## src/rtl/pipe_hazard_ctrl_pkg.sv

```systemverilog
// Shared types and constants for the 5-stage pipeline hazard sequencer
// and the helpers built around it.
package pipe_pkg;

  typedef enum logic [1:0] {
    RUN   = 2'd0,
    MDIV  = 2'd1,
    DRAIN = 2'd2
  } state_e;

  localparam int STAGE_IF  = 0;
  localparam int STAGE_ID  = 1;
  localparam int STAGE_EX  = 2;
  localparam int STAGE_MEM = 3;
  localparam int STAGE_WB  = 4;

  localparam int REGW_DEF = 5;

endpackage

```

## src/rtl/pipe_hazard_ctrl_ld_use_cmp.sv

```systemverilog
// Combinational load-use comparator: flags an ID instruction that reads the
// register a valid EX load is about to write. x0 never hazards.
module ld_use_cmp
  import pipe_pkg::*;
#(
  parameter int REGW = REGW_DEF
) (
  input  logic [REGW-1:0] rs1,
  input  logic [REGW-1:0] rs2,
  input  logic            use_rs1,
  input  logic            use_rs2,
  input  logic [REGW-1:0] rd,
  input  logic            ex_load,
  input  logic            ex_valid,
  input  logic            id_valid,
  output logic            hazard
);

  logic rd_live;
  logic src_match;

  assign rd_live   = ex_valid & ex_load & (rd != '0);
  assign src_match = (use_rs1 & (rs1 == rd)) | (use_rs2 & (rs2 == rd));
  assign hazard    = rd_live & id_valid & src_match;

endmodule

```

## src/rtl/pipe_hazard_ctrl.sv

```systemverilog
// Stall/flush sequencer for the IF/ID/EX/MEM/WB pipeline: tracks stage valid
// bits, inserts load-use bubbles, holds EX for mul/div and drains on a trap.
module pipe_hazard_ctrl
  import pipe_pkg::*;
#(
  parameter int MULDIV_LAT = 4,
  parameter int REGW       = REGW_DEF
) (
  input  logic            clk,
  input  logic            rstn,
  input  logic            fetch_valid,
  input  logic [REGW-1:0] id_rs1,
  input  logic [REGW-1:0] id_rs2,
  input  logic            id_use_rs1,
  input  logic            id_use_rs2,
  input  logic [REGW-1:0] ex_rd,
  input  logic            ex_load,
  input  logic            ex_muldiv,
  input  logic            br_taken,
  input  logic            trap,
  output logic            en_ifid,
  output logic            en_idex,
  output logic            en_exmem,
  output logic            en_memwb,
  output logic            v_id,
  output logic            v_ex,
  output logic            v_mem,
  output logic            v_wb,
  output logic            redirect,
  output logic            trap_done,
  output logic            busy
);

  localparam int CNTW = $clog2(MULDIV_LAT);
  localparam logic [CNTW-1:0] CNT_LOAD = CNTW'(MULDIV_LAT - 1);
  localparam logic [CNTW-1:0] CNT_ONE  = CNTW'(1);

  state_e                   state;
  logic [CNTW-1:0]          cnt;
  logic [STAGE_WB:STAGE_ID] vld;
  logic [STAGE_WB:STAGE_ID] vld_nxt;

  logic hazard;
  logic trap_ev;
  logic md_ev;
  logic br_ev;
  logic lu_ev;
  logic md_done;
  logic advance;
  logic drained;

  ld_use_cmp #(.REGW(REGW)) u_ld_use (
    .rs1      (id_rs1),
    .rs2      (id_rs2),
    .use_rs1  (id_use_rs1),
    .use_rs2  (id_use_rs2),
    .rd       (ex_rd),
    .ex_load  (ex_load),
    .ex_valid (vld[STAGE_EX]),
    .id_valid (vld[STAGE_ID]),
    .hazard   (hazard)
  );

  assign drained = ~vld[STAGE_MEM] & ~vld[STAGE_WB];

  // Event decode, strictly prioritised trap > muldiv > branch > load-use.
  always_comb begin
    trap_ev = 1'b0;
    md_ev   = 1'b0;
    br_ev   = 1'b0;
    lu_ev   = 1'b0;
    md_done = 1'b0;
    case (state)
      RUN: begin
        trap_ev = vld[STAGE_EX] & trap;
        md_ev   = vld[STAGE_EX] & ex_muldiv & ~trap_ev;
        br_ev   = vld[STAGE_EX] & br_taken & ~trap_ev & ~md_ev;
        lu_ev   = hazard & ~trap_ev & ~md_ev & ~br_ev;
      end
      MDIV: begin
        trap_ev = vld[STAGE_EX] & trap;
        md_done = (cnt == '0) & ~trap_ev;
      end
      default: begin
      end
    endcase
  end

  assign advance = ((state == RUN) & ~trap_ev & ~md_ev & ~br_ev & ~lu_ev) | md_done;

  always_comb begin
    en_ifid  = 1'b1;
    en_idex  = 1'b1;
    en_exmem = 1'b1;
    en_memwb = 1'b1;
    case (state)
      RUN: begin
        if (trap_ev | md_ev) begin
          en_ifid = 1'b0;
          en_idex = 1'b0;
        end else if (lu_ev) begin
          en_ifid = 1'b0;
        end
      end
      MDIV: begin
        if (!md_done) begin
          en_ifid = 1'b0;
          en_idex = 1'b0;
        end
      end
      default: begin
        en_ifid = 1'b0;
        en_idex = 1'b0;
      end
    endcase
  end

  // WB always inherits MEM; the younger stages depend on which event won.
  always_comb begin
    vld_nxt           = vld;
    vld_nxt[STAGE_WB] = vld[STAGE_MEM];
    if (advance) begin
      vld_nxt[STAGE_MEM] = vld[STAGE_EX];
      vld_nxt[STAGE_EX]  = vld[STAGE_ID];
      vld_nxt[STAGE_ID]  = fetch_valid;
    end else if (trap_ev || state == DRAIN) begin
      vld_nxt[STAGE_MEM] = 1'b0;
      vld_nxt[STAGE_EX]  = 1'b0;
      vld_nxt[STAGE_ID]  = 1'b0;
    end else if (br_ev) begin
      vld_nxt[STAGE_MEM] = vld[STAGE_EX];
      vld_nxt[STAGE_EX]  = 1'b0;
      vld_nxt[STAGE_ID]  = 1'b0;
    end else if (lu_ev) begin
      vld_nxt[STAGE_MEM] = vld[STAGE_EX];
      vld_nxt[STAGE_EX]  = 1'b0;
    end else begin
      vld_nxt[STAGE_MEM] = 1'b0;
    end
  end

  always_ff @(posedge clk or negedge rstn) begin
    if (!rstn) begin
      state     <= RUN;
      cnt       <= '0;
      vld       <= '0;
      redirect  <= 1'b0;
      trap_done <= 1'b0;
    end else begin
      vld       <= vld_nxt;
      redirect  <= br_ev;
      trap_done <= (state == DRAIN) & drained;
      case (state)
        RUN: begin
          if (trap_ev) begin
            state <= DRAIN;
            cnt   <= '0;
          end else if (md_ev) begin
            state <= MDIV;
            cnt   <= CNT_LOAD;
          end
        end
        MDIV: begin
          if (trap_ev) begin
            state <= DRAIN;
            cnt   <= '0;
          end else if (md_done) begin
            state <= RUN;
          end else begin
            cnt <= cnt - CNT_ONE;
          end
        end
        DRAIN: begin
          if (drained) begin
            state <= RUN;
          end
        end
        default: begin
          state <= RUN;
          cnt   <= '0;
        end
      endcase
    end
  end

  assign v_id  = vld[STAGE_ID];
  assign v_ex  = vld[STAGE_EX];
  assign v_mem = vld[STAGE_MEM];
  assign v_wb  = vld[STAGE_WB];
  assign busy  = (state != RUN);

endmodule

```

## config.mk

```make
export PLATFORM = asap7
export DESIGN_NAME = pipe_hazard_ctrl
export DESIGN_NICKNAME = d
export VERILOG_FILES = /design/src/rtl/pipe_hazard_ctrl_pkg.sv /design/src/rtl/pipe_hazard_ctrl_ld_use_cmp.sv /design/src/rtl/pipe_hazard_ctrl.sv
export SDC_FILE = /design/constraint.sdc
export NUM_CORES = 1
export LEC_CHECK = 0
export ABC_AREA = 1
export BUFFER_PORTS_ARGS = -buffer_cell BUFx2_ASAP7_75t_R
export CORE_AREA = 1 1 9 7.2
export CORNER = BC
export CTS_BUF_LIST = BUFx4_ASAP7_75t_R BUFx8_ASAP7_75t_R
export DETAILED_ROUTE_END_ITERATION = 7
export DIE_AREA = 0 0 10 8.2
export PLACE_DENSITY = 0.63
export SLEW_MARGIN = 10
export SYNTH_ARGS = -nofsm -noshare
export SYNTH_HDL_FRONTEND = slang
export SYNTH_SLANG_ARGS = --single-unit
export TNS_END_PERCENT = 100
```

## constraint.sdc

```tcl
# times in ps, capacitances in fF
create_clock -name clk -period 240 [get_ports clk]
set_clock_uncertainty 15 [all_clocks]
set_input_delay 24 -clock clk [delete_from_list [all_inputs] [get_ports clk]]
set_output_delay 24 -clock clk [all_outputs]
set_load 0.5 [all_outputs]
```

==> results.cfg, run 1 <==
[status]
outcome = completed

[clocking]
cts_tree = built
htree_levels = 1
cts_setup_buffers = 0
cts.sinks = 10
holdBufCountCts = 6
clockBufferDepth = 2
post_cts.resized_instances = 0
ctsRootBufferMaster = BUFx4
cts_inserted_buffers = 3
clk_latency_ps = 36
clk_pin_slew_ps = 11

[final_layout]
nets = 182
drive_above_1_share_pct = 45.9
fin_cells = 201
final_cell_mix = 38 x BUFx2, 16 x INVx1, 15 x NOR2x1, 12 x TIEHIx1, 10 x DFFASRHQNx1
areaGrowthSynthToFinish_pct = 35.2
final_common_cell = BUFx2
final_core_util_pct = 39.7
antenna_cells = 0

[power]
power.leakage_uw = 0.0102
total_power_uw = 493
power.density_nw_per_um2 = 26400
ir_drop_v = 0.00554

[hold_path]
hp-class = in2reg
min_from = trap

[sta]
finalCritPeriodShare_pct = 96.6
max-slew-margin-rel_pct = 86.6
hold_viol = 0
fin_tns_setup_ps = 0
drv_slew = 0
finalSetupViolCount = 0
clock.fmax_ghz = 4.31
tightest_slew_ps = 42.8
setup_ws_ps = 8.19
rsz0062_at_grt = no
fin_crit_ps = 232

[synthesis]
synthCells = 106
netlist.area_leader.share_pct = 27.4
yosys_warnings = 1
synth_top_cell_by_area = DFFASRHQNx1
netlist_area_sq_um = 13.8
yosysSeqAreaShare_pct = 27.4
synth-xor-area-share_pct = 17.9
synthAdderAreaFrac_pct = 0
synth.avg_cell_area_sq_um = 0.131
synthTopCellsByArea = DFFASRHQNx1 27%, NOR2x1 9.5%, XNOR2x1 6.3%
synth.distinct_cells = 28
synth-compound-area-share_pct = 13.4
synthSimpleGateAreaFrac_pct = 33.6
synth_comb_area_leader = simple AND/OR/NAND/NOR gates
ys_ff_latch = 10

[floorplanning]
core_sq_um = 47.2
core.rowCount = 22
ioPinCount = 35
initial_utilization_pct = 29.3
floorplan.die_area_sq_um = 82.0
die_x_microns = 10
dieHeight_microns = 8.20

[detailed_routing]
wl_m3_microns = 116
wl_microns = 250
dr_total_vias = 984
viasPerCell = 4.90
ant_nets = 0
wl_per_cell_microns = 1.24
firstDrtPassIters = 2
drt-m2-wl_microns = 89
drt-initial-drc-count = 3
drc_errors = 0
wl_m4_microns = 26

[setup_path]
cp_common_cell = OAI21x1
crit_fanout = 5
cp_slowest_cell = DFFASRHQNx1
r2r_end = cnt[0]
cpLargestDelayFamily = flip-flops
worstPathRequired_ps = 201
crit_cells = 6
cp-start-kind = flip-flop
cp_num_buf_inv = 2
arrival_ps = 193
reg2reg_depth = 8
reg2reg_from = state[1]
critPathLaunch = state[1]
path_class = reg2out
end_kind = output port
slowest_delay_ps = 54
worstSetupEndpoint = en_ifid
path_cells = AND2x4 > INVx3 > NOR2x1 > OAI21x1 > OAI21x1 > BUFx2
reg2reg_slack_ps = 37

[placement]
dp_slack_ps = 37.9
io_buffers = 32
dp_cells = 191
dp_hpwl_microns = 236
place.gp.congestion = 0.501

[grt]
globalRouteOverflowTotal = 0
grt_max_degree = 11
grt_pass1_vias = 1034
grt_pass1_wl_microns = 437
grt.total_usage_pct = 4.25

[job]
maxCapViolations = 0
==> worst min path at each step <==
stage               end  cells after the start
2_1_floorplan    cnt[0]                      0
3_3_place_gp     cnt[0]                      1
3_5_place_dp     cnt[0]                      1
4_1_cts        state[1]                      4
5_1_grt        state[1]                      4
6_report       state[1]                      4
==> worst min-delay path: cells and delay by family <==
| kind | cells | cell delay (ps) |
|---|---|---|
| buf+inv | 2 | 19 |
| simple gates | 1 | 9 |
| compound gates | 1 | 15 |
==> routing by layer <==
metal	up-vias	share of wire, %	global-route usage [%]
M1	409	-	-
M2	507	36	7.63
M3	50	46	8.06
M4	18	10	2.78
M5	0	7.2	2.52
M6	0	0	0
M7	-	0	0
==> layout make-up <==
class,instances,area (sq um)
clock buffer,4,0.481
multi-input combinational,75,8.98
fill,251,28.4
timing repair buffer,38,2.77
sequential,10,3.79
tap,44,1.28
tie,12,0.525
inverter,18,0.875
==> where the power goes <==
part	switching, uW	internal [uW]	total [uW]	leakage, uW
clock network	22.6	48.3	70.9	0.000381
registers	31.6	98.6	130	0.00111
logic	151	141	292	0.00875
total	206	288	493	0.0102
==> state kept, by name, indices dropped and copies added (netlist names) <==
signal	count
vld	4
state	2
trap_done	1
redirect	1
cnt	2
==> synth_stat cells (all sizes together) <==
cell type  number
INV            18
XNOR2          10
AOI21           5
BUF             2
XOR2            5
OA21            3
NAND3           1
DFFASRHQN      10
OR4             1
NAND2          13
AND4            1
OAI21           4
AND2            3
OR2             1
AO32            1
AND3            2
NOR2           17
AO21            4
NOR3            4
TIEHI           1
==> cells by family after synthesis <==
group | after synthesis
AND/OR/NAND/NOR | 43
buffers and inverters | 20
AO/OA/AOI/OAI | 17
XOR/XNOR | 15
flip-flops | 10
other | 1
==> stage by stage <==
step,hold WS (ps),cell area [sq um]
after global routing,6.07,18.7
after CTS,4.98,18.7
after floorplan,-7.90,14.3
final,5.31,18.7
after global placement,13.7,17.8
after detailed placement,13.6,17.8
Note: power is estimated with default switching activity, not from simulation.
==> run 2: changes to the inputs <==
--- a/config.mk
+++ b/config.mk
@@ -7,12 +7,12 @@
 export LEC_CHECK = 0
 export ABC_AREA = 1
 export BUFFER_PORTS_ARGS = -buffer_cell BUFx2_ASAP7_75t_R
-export CORE_AREA = 1 1 9 7.2
+export CORE_AREA = 1 1 9.4 7.5
 export CORNER = BC
 export CTS_BUF_LIST = BUFx4_ASAP7_75t_R BUFx8_ASAP7_75t_R
 export DETAILED_ROUTE_END_ITERATION = 7
-export DIE_AREA = 0 0 10 8.2
-export PLACE_DENSITY = 0.63
+export DIE_AREA = 0 0 10.4 8.5
+export PLACE_DENSITY = 0.6
 export SLEW_MARGIN = 10
 export SYNTH_ARGS = -nofsm -noshare
 export SYNTH_HDL_FRONTEND = slang
==> results.cfg, run 2 (same netlist as run 1, synthesis figures left out) <==
[status]
outcome = completed

[sta]
rsz0062_at_grt = no
finalSetupViolCount = 0
fin_crit_ps = 233
hold_viol = 0
fin_tns_setup_ps = 0
max-slew-margin-rel_pct = 86.7
drv_slew = 0
clock.fmax_ghz = 4.29
tightest_slew_ps = 42.7
setup_ws_ps = 6.68
finalCritPeriodShare_pct = 97.2

[hold_path]
min_from = trap
hp-class = in2reg
hold_depth = 4

[floorplanning]
core_sq_um = 52.0
floorplan.die_area_sq_um = 88.4
ioPinCount = 35
core.rowCount = 23
die_x_microns = 10.4
dieHeight_microns = 8.50
initial_utilization_pct = 26.6

[detailed_routing]
drt-m2-wl_microns = 98
ant_nets = 0
drc_errors = 0
wl_per_cell_microns = 1.18
wl_m3_microns = 94
viasPerCell = 4.78
wl_m4_microns = 38
dr_total_vias = 976
drt-initial-drc-count = 4
wl_microns = 240
firstDrtPassIters = 3

[setup_path]
cp_slowest_cell = DFFASRHQNx1
crit_cells = 6
path_cells = NOR2x1 > AND3x2 > NAND2x2 > AOI21x1 > OAI21x1 > BUFx2
arrival_ps = 194
cp_num_buf_inv = 1
worstPathRequired_ps = 201
critPathLaunch = vld[2]
reg2reg_from = state[1]
end_kind = output port
path_class = reg2out
reg2reg_depth = 8
crit_fanout = 4
slowest_delay_ps = 57
cp-start-kind = flip-flop
cpLargestDelayFamily = flip-flops

[final_layout]
final_core_util_pct = 36.2
largest_reg_flops = 4
final_cell_mix = 39 x BUFx2, 16 x INVx1, 15 x NOR2x1, 12 x TIEHIx1, 10 x DFFASRHQNx1
final_common_cell = BUFx2
nFillCells = 267
nets = 183
fin_cells = 204
areaGrowthSynthToFinish_pct = 36.1
drive_above_1_share_pct = 46.2
regMostFlops = vld
antenna_cells = 0
reg_top3 = vld x4, cnt x2, state x2

[placement]
dp_hpwl_microns = 214
place.gp.congestion = 0.527
io_buffers = 32
dp_slack_ps = 40.0
dp_cells = 193

[grt]
top_usage_layer = M2
grt.total_usage_pct = 3.63
grt_pass1_wl_microns = 404
grtUsagem4_pct = 3.40
use_m2_pct = 7.82
grt_max_degree = 11
grt_pass1_vias = 966
m3_usage_pct = 5.91
globalRouteOverflowTotal = 0

[clocking]
cts.sinks = 10
ctsRootBufferMaster = BUFx4
clk_latency_ps = 36
cts_setup_buffers = 0
cts_inserted_buffers = 3
htree_levels = 1
clockBufferDepth = 2
clk_pin_slew_ps = 11
cts_tree = built

[power]
power.density_nw_per_um2 = 26100
ir_drop_v = 0.00660
total_power_uw = 492
power.leakage_uw = 0.0103

[job]
maxCapViolations = 0
[run 2: cell types whose count changed in the layout (fill, tap and decap cells not counted)]
cell,delta
BUFx2,+1
[run 2: worst register-to-register path, stage by stage, from the launching register on]
cell and delay [ps]:
DFFASRHQNx1 54, AND2x4 25, INVx3 8, NOR2x1 11, OAI21x1 15, NAND2x2 11, AO21x2 24, NAND2x1 10
OA21x2 17
[run 2: area by class of cell]
class / instances / area (sq um) / area share (%)
clock buffers: 4 / 0.481 / 2.55
flip-flops and latches: 10 / 3.79 / 20.1
repair buffers: 39 / 2.84 / 15.1
well taps: 46 / 1.34 / 7.12
inverters: 18 / 0.875 / 4.64
tie cells: 12 / 0.525 / 2.79
multi-input cells: 75 / 8.98 / 47.7
[run 2: worst paths after layout]
path                        endpoint  slack [ps]
min reg2reg                   vld[4]          25
min                         state[1]           5
max                          en_ifid           7
max in group asynchronous     vld[1]         192
max reg2reg                   cnt[0]          38
min in group asynchronous  trap_done           6
[run 2: layer usage]
layer / vias to the layer above / part of all wire (%)
M3: 55 / 39
M2: 500 / 41
M1: 412 / -
M5: 0 / 3.3
M6: 0 / 0
M4: 9 / 16
M7: - / 0
[run 2: stage by stage]
stage / cell area (sq um) / hold WS, ps
floorplan: 14.3 / -7.90
global placement: 17.8 / 13.8
detailed placement: 17.8 / 13.8
CTS: 18.8 / 5.06
global route: 18.8 / 5.82
finish: 18.8 / 5.34
[run 2: what timing repair did]
item                                   CTS  global route
hold buffers                             7             0
endpoints found under the hold margin   12             0
gates resized for setup                  0             0
[run 2: power by group]
part | total (uW) | switching, uW | internal [uW]
clock | 70.3 | 22.0 | 48.3
combinational | 292 | 151 | 141
sequential | 130 | 31.1 | 98.6
==> run 3: changes to the inputs <==
--- a/config.mk
+++ b/config.mk
@@ -7,12 +7,14 @@
 export LEC_CHECK = 0
 export ABC_AREA = 1
 export BUFFER_PORTS_ARGS = -buffer_cell BUFx2_ASAP7_75t_R
+export CELL_PAD_IN_SITES_DETAIL_PLACEMENT = 1
+export CELL_PAD_IN_SITES_GLOBAL_PLACEMENT = 1
 export CORE_AREA = 1 1 9.4 7.5
 export CORNER = BC
 export CTS_BUF_LIST = BUFx4_ASAP7_75t_R BUFx8_ASAP7_75t_R
 export DETAILED_ROUTE_END_ITERATION = 7
 export DIE_AREA = 0 0 10.4 8.5
-export PLACE_DENSITY = 0.6
+export PLACE_DENSITY = 0.7
 export SLEW_MARGIN = 10
 export SYNTH_ARGS = -nofsm -noshare
 export SYNTH_HDL_FRONTEND = slang
==> results.cfg, run 3 (same netlist as run 1, synthesis figures left out) <==
[status]
outcome = completed

[final_layout]
fin_cells = 201
final_common_cell = BUFx2
largest_reg_flops = 4
areaGrowthSynthToFinish_pct = 33.8
final_cell_mix = 37 x BUFx2, 16 x INVx1, 15 x NOR2x1, 12 x TIEHIx1, 10 x DFFASRHQNx1
nFillCells = 325
antenna_cells = 0
reg_top3 = vld x4, cnt x2, state x2
nets = 181
drive_above_1_share_pct = 45.2
regMostFlops = vld

[clocking]
clk_pin_slew_ps = 10
cts.sinks = 10
post_cts.resized_instances = 0
cts_setup_buffers = 0
clk_latency_ps = 35
ctsRootBufferMaster = BUFx4
clockBufferDepth = 2
cts_tree = built
htree_levels = 1
cts_inserted_buffers = 3

[placement]
dp_cells = 193
io_buffers = 32
place.gp.congestion = 0.498
dp_hpwl_microns = 258
dp_slack_ps = 38.8

[setup_path]
crit_fanout = 4
path_class = reg2out
cp-start-kind = flip-flop
worstPathRequired_ps = 201
end_kind = output port
arrival_ps = 194

[floorplanning]
core_sq_um = 52.0
ioPinCount = 35
die_x_microns = 10.4
floorplan.die_area_sq_um = 88.4
initial_utilization_pct = 26.6
dieHeight_microns = 8.50
core.rowCount = 23

[detailed_routing]
wl_per_cell_microns = 1.36
drt-initial-drc-count = 10
dr_total_vias = 994
drc_errors = 0
viasPerCell = 4.95
drt-m2-wl_microns = 109
ant_nets = 0
wl_m4_microns = 17
firstDrtPassIters = 2
wl_m3_microns = 114
wl_microns = 273

[grt]
grt_pass1_wl_microns = 446
grt_pass1_vias = 1058
grt.total_usage_pct = 3.98
globalRouteOverflowTotal = 0
grt_max_degree = 11

[sta]
tightest_slew_ps = 43.9
whs_ps = 0.248
setup_ws_ps = 7.49
max-slew-margin-rel_pct = 86.3
fin_tns_setup_ps = 0
clock.fmax_ghz = 4.30
finalSetupViolCount = 0
drv_slew = 0
fin_crit_ps = 233
hold_viol = 0
rsz0062_at_grt = no
finalCritPeriodShare_pct = 96.9

[power]
power_switching_uw = 205
ir_drop_v = 0.00420
comb_power_share_pct = 62.2
p_seq_share_pct = 27.5
p_sw_share_pct = 43.3
p_clk_share_pct = 10.3
total_power_uw = 474
power.internal_uw = 269
power.leakage_uw = 0.0100
power.density_nw_per_um2 = 25600

[hold_path]
hp-class = in2reg

[job]
maxCapViolations = 0
run 3: cell types whose count changed in the layout (fill, tap and decap cells not counted):
cell | previous run | this run
BUFx2 | 39 | 37
BUFx8 | 1 | 0
run 3: power groups by stage:
stage	clock network, uW	registers [uW]	logic (uW)
3_3_place_gp	0	132	292
2_1_floorplan	0	128	231
6_report	49.0	130	295
3_5_place_dp	0	132	296
4_1_cts	49.8	131	299
5_1_grt	52.6	133	310
run 3: routing by layer:
layer | global-route usage [%] | vias up | share of wire (%)
M7 | 0 | - | 0
M6 | 0 | 0 | 0
M5 | 2.36 | 0 | 12
M4 | 1.63 | 27 | 6.2
M3 | 7.02 | 43 | 42
M2 | 8.63 | 519 | 40
M1 | - | 405 | -
run 3: final cells by class:
cell class	instances	area, sq um	area share, %
multi-input combinational	75	8.98	48.5
inverter	18	0.875	4.72
sequential	10	3.79	20.5
clock buffer	3	0.306	1.65
timing repair buffer	37	2.70	14.6
tap	46	1.34	7.24
tie	12	0.525	2.83
run 3: final timing paths:
kind                            cells after the start  slack, ps   endpoint   startpoint
worst max-delay path                                6          7    en_ifid       vld[2]
worst min-delay path                                4        0.2     vld[1]  fetch_valid
worst max register to register                      7         39     vld[2]       vld[2]
worst min register to register                      1         24     vld[4]       vld[3]
max in group asynchronous                           4        192  trap_done         rstn
min in group asynchronous                           4          8     cnt[1]         rstn
run 3: worst max-delay path, stage by stage (launching register included):
cell         delay [ps]
DFFASRHQNx1          57
NOR2x1               17
AND3x2               25
NAND2x2               8
AOI21x1              13
OAI21x1              17
BUFx2                19
run 3: repair_timing:
action | CTS | global route
endpoints found under the hold margin | 11 | 0
hold buffers | 5 | 0
endpoints found under the setup margin | 0 | 0
run 3: metrics by stage:
step / instance area [sq um] / utilization [%]
finish: 18.5 / 35.6
global route: 18.5 / 35.6
CTS: 18.5 / 35.6
detailed placement: 17.8 / 34.3
global placement: 17.8 / 34.3
floorplan: 14.3 / -
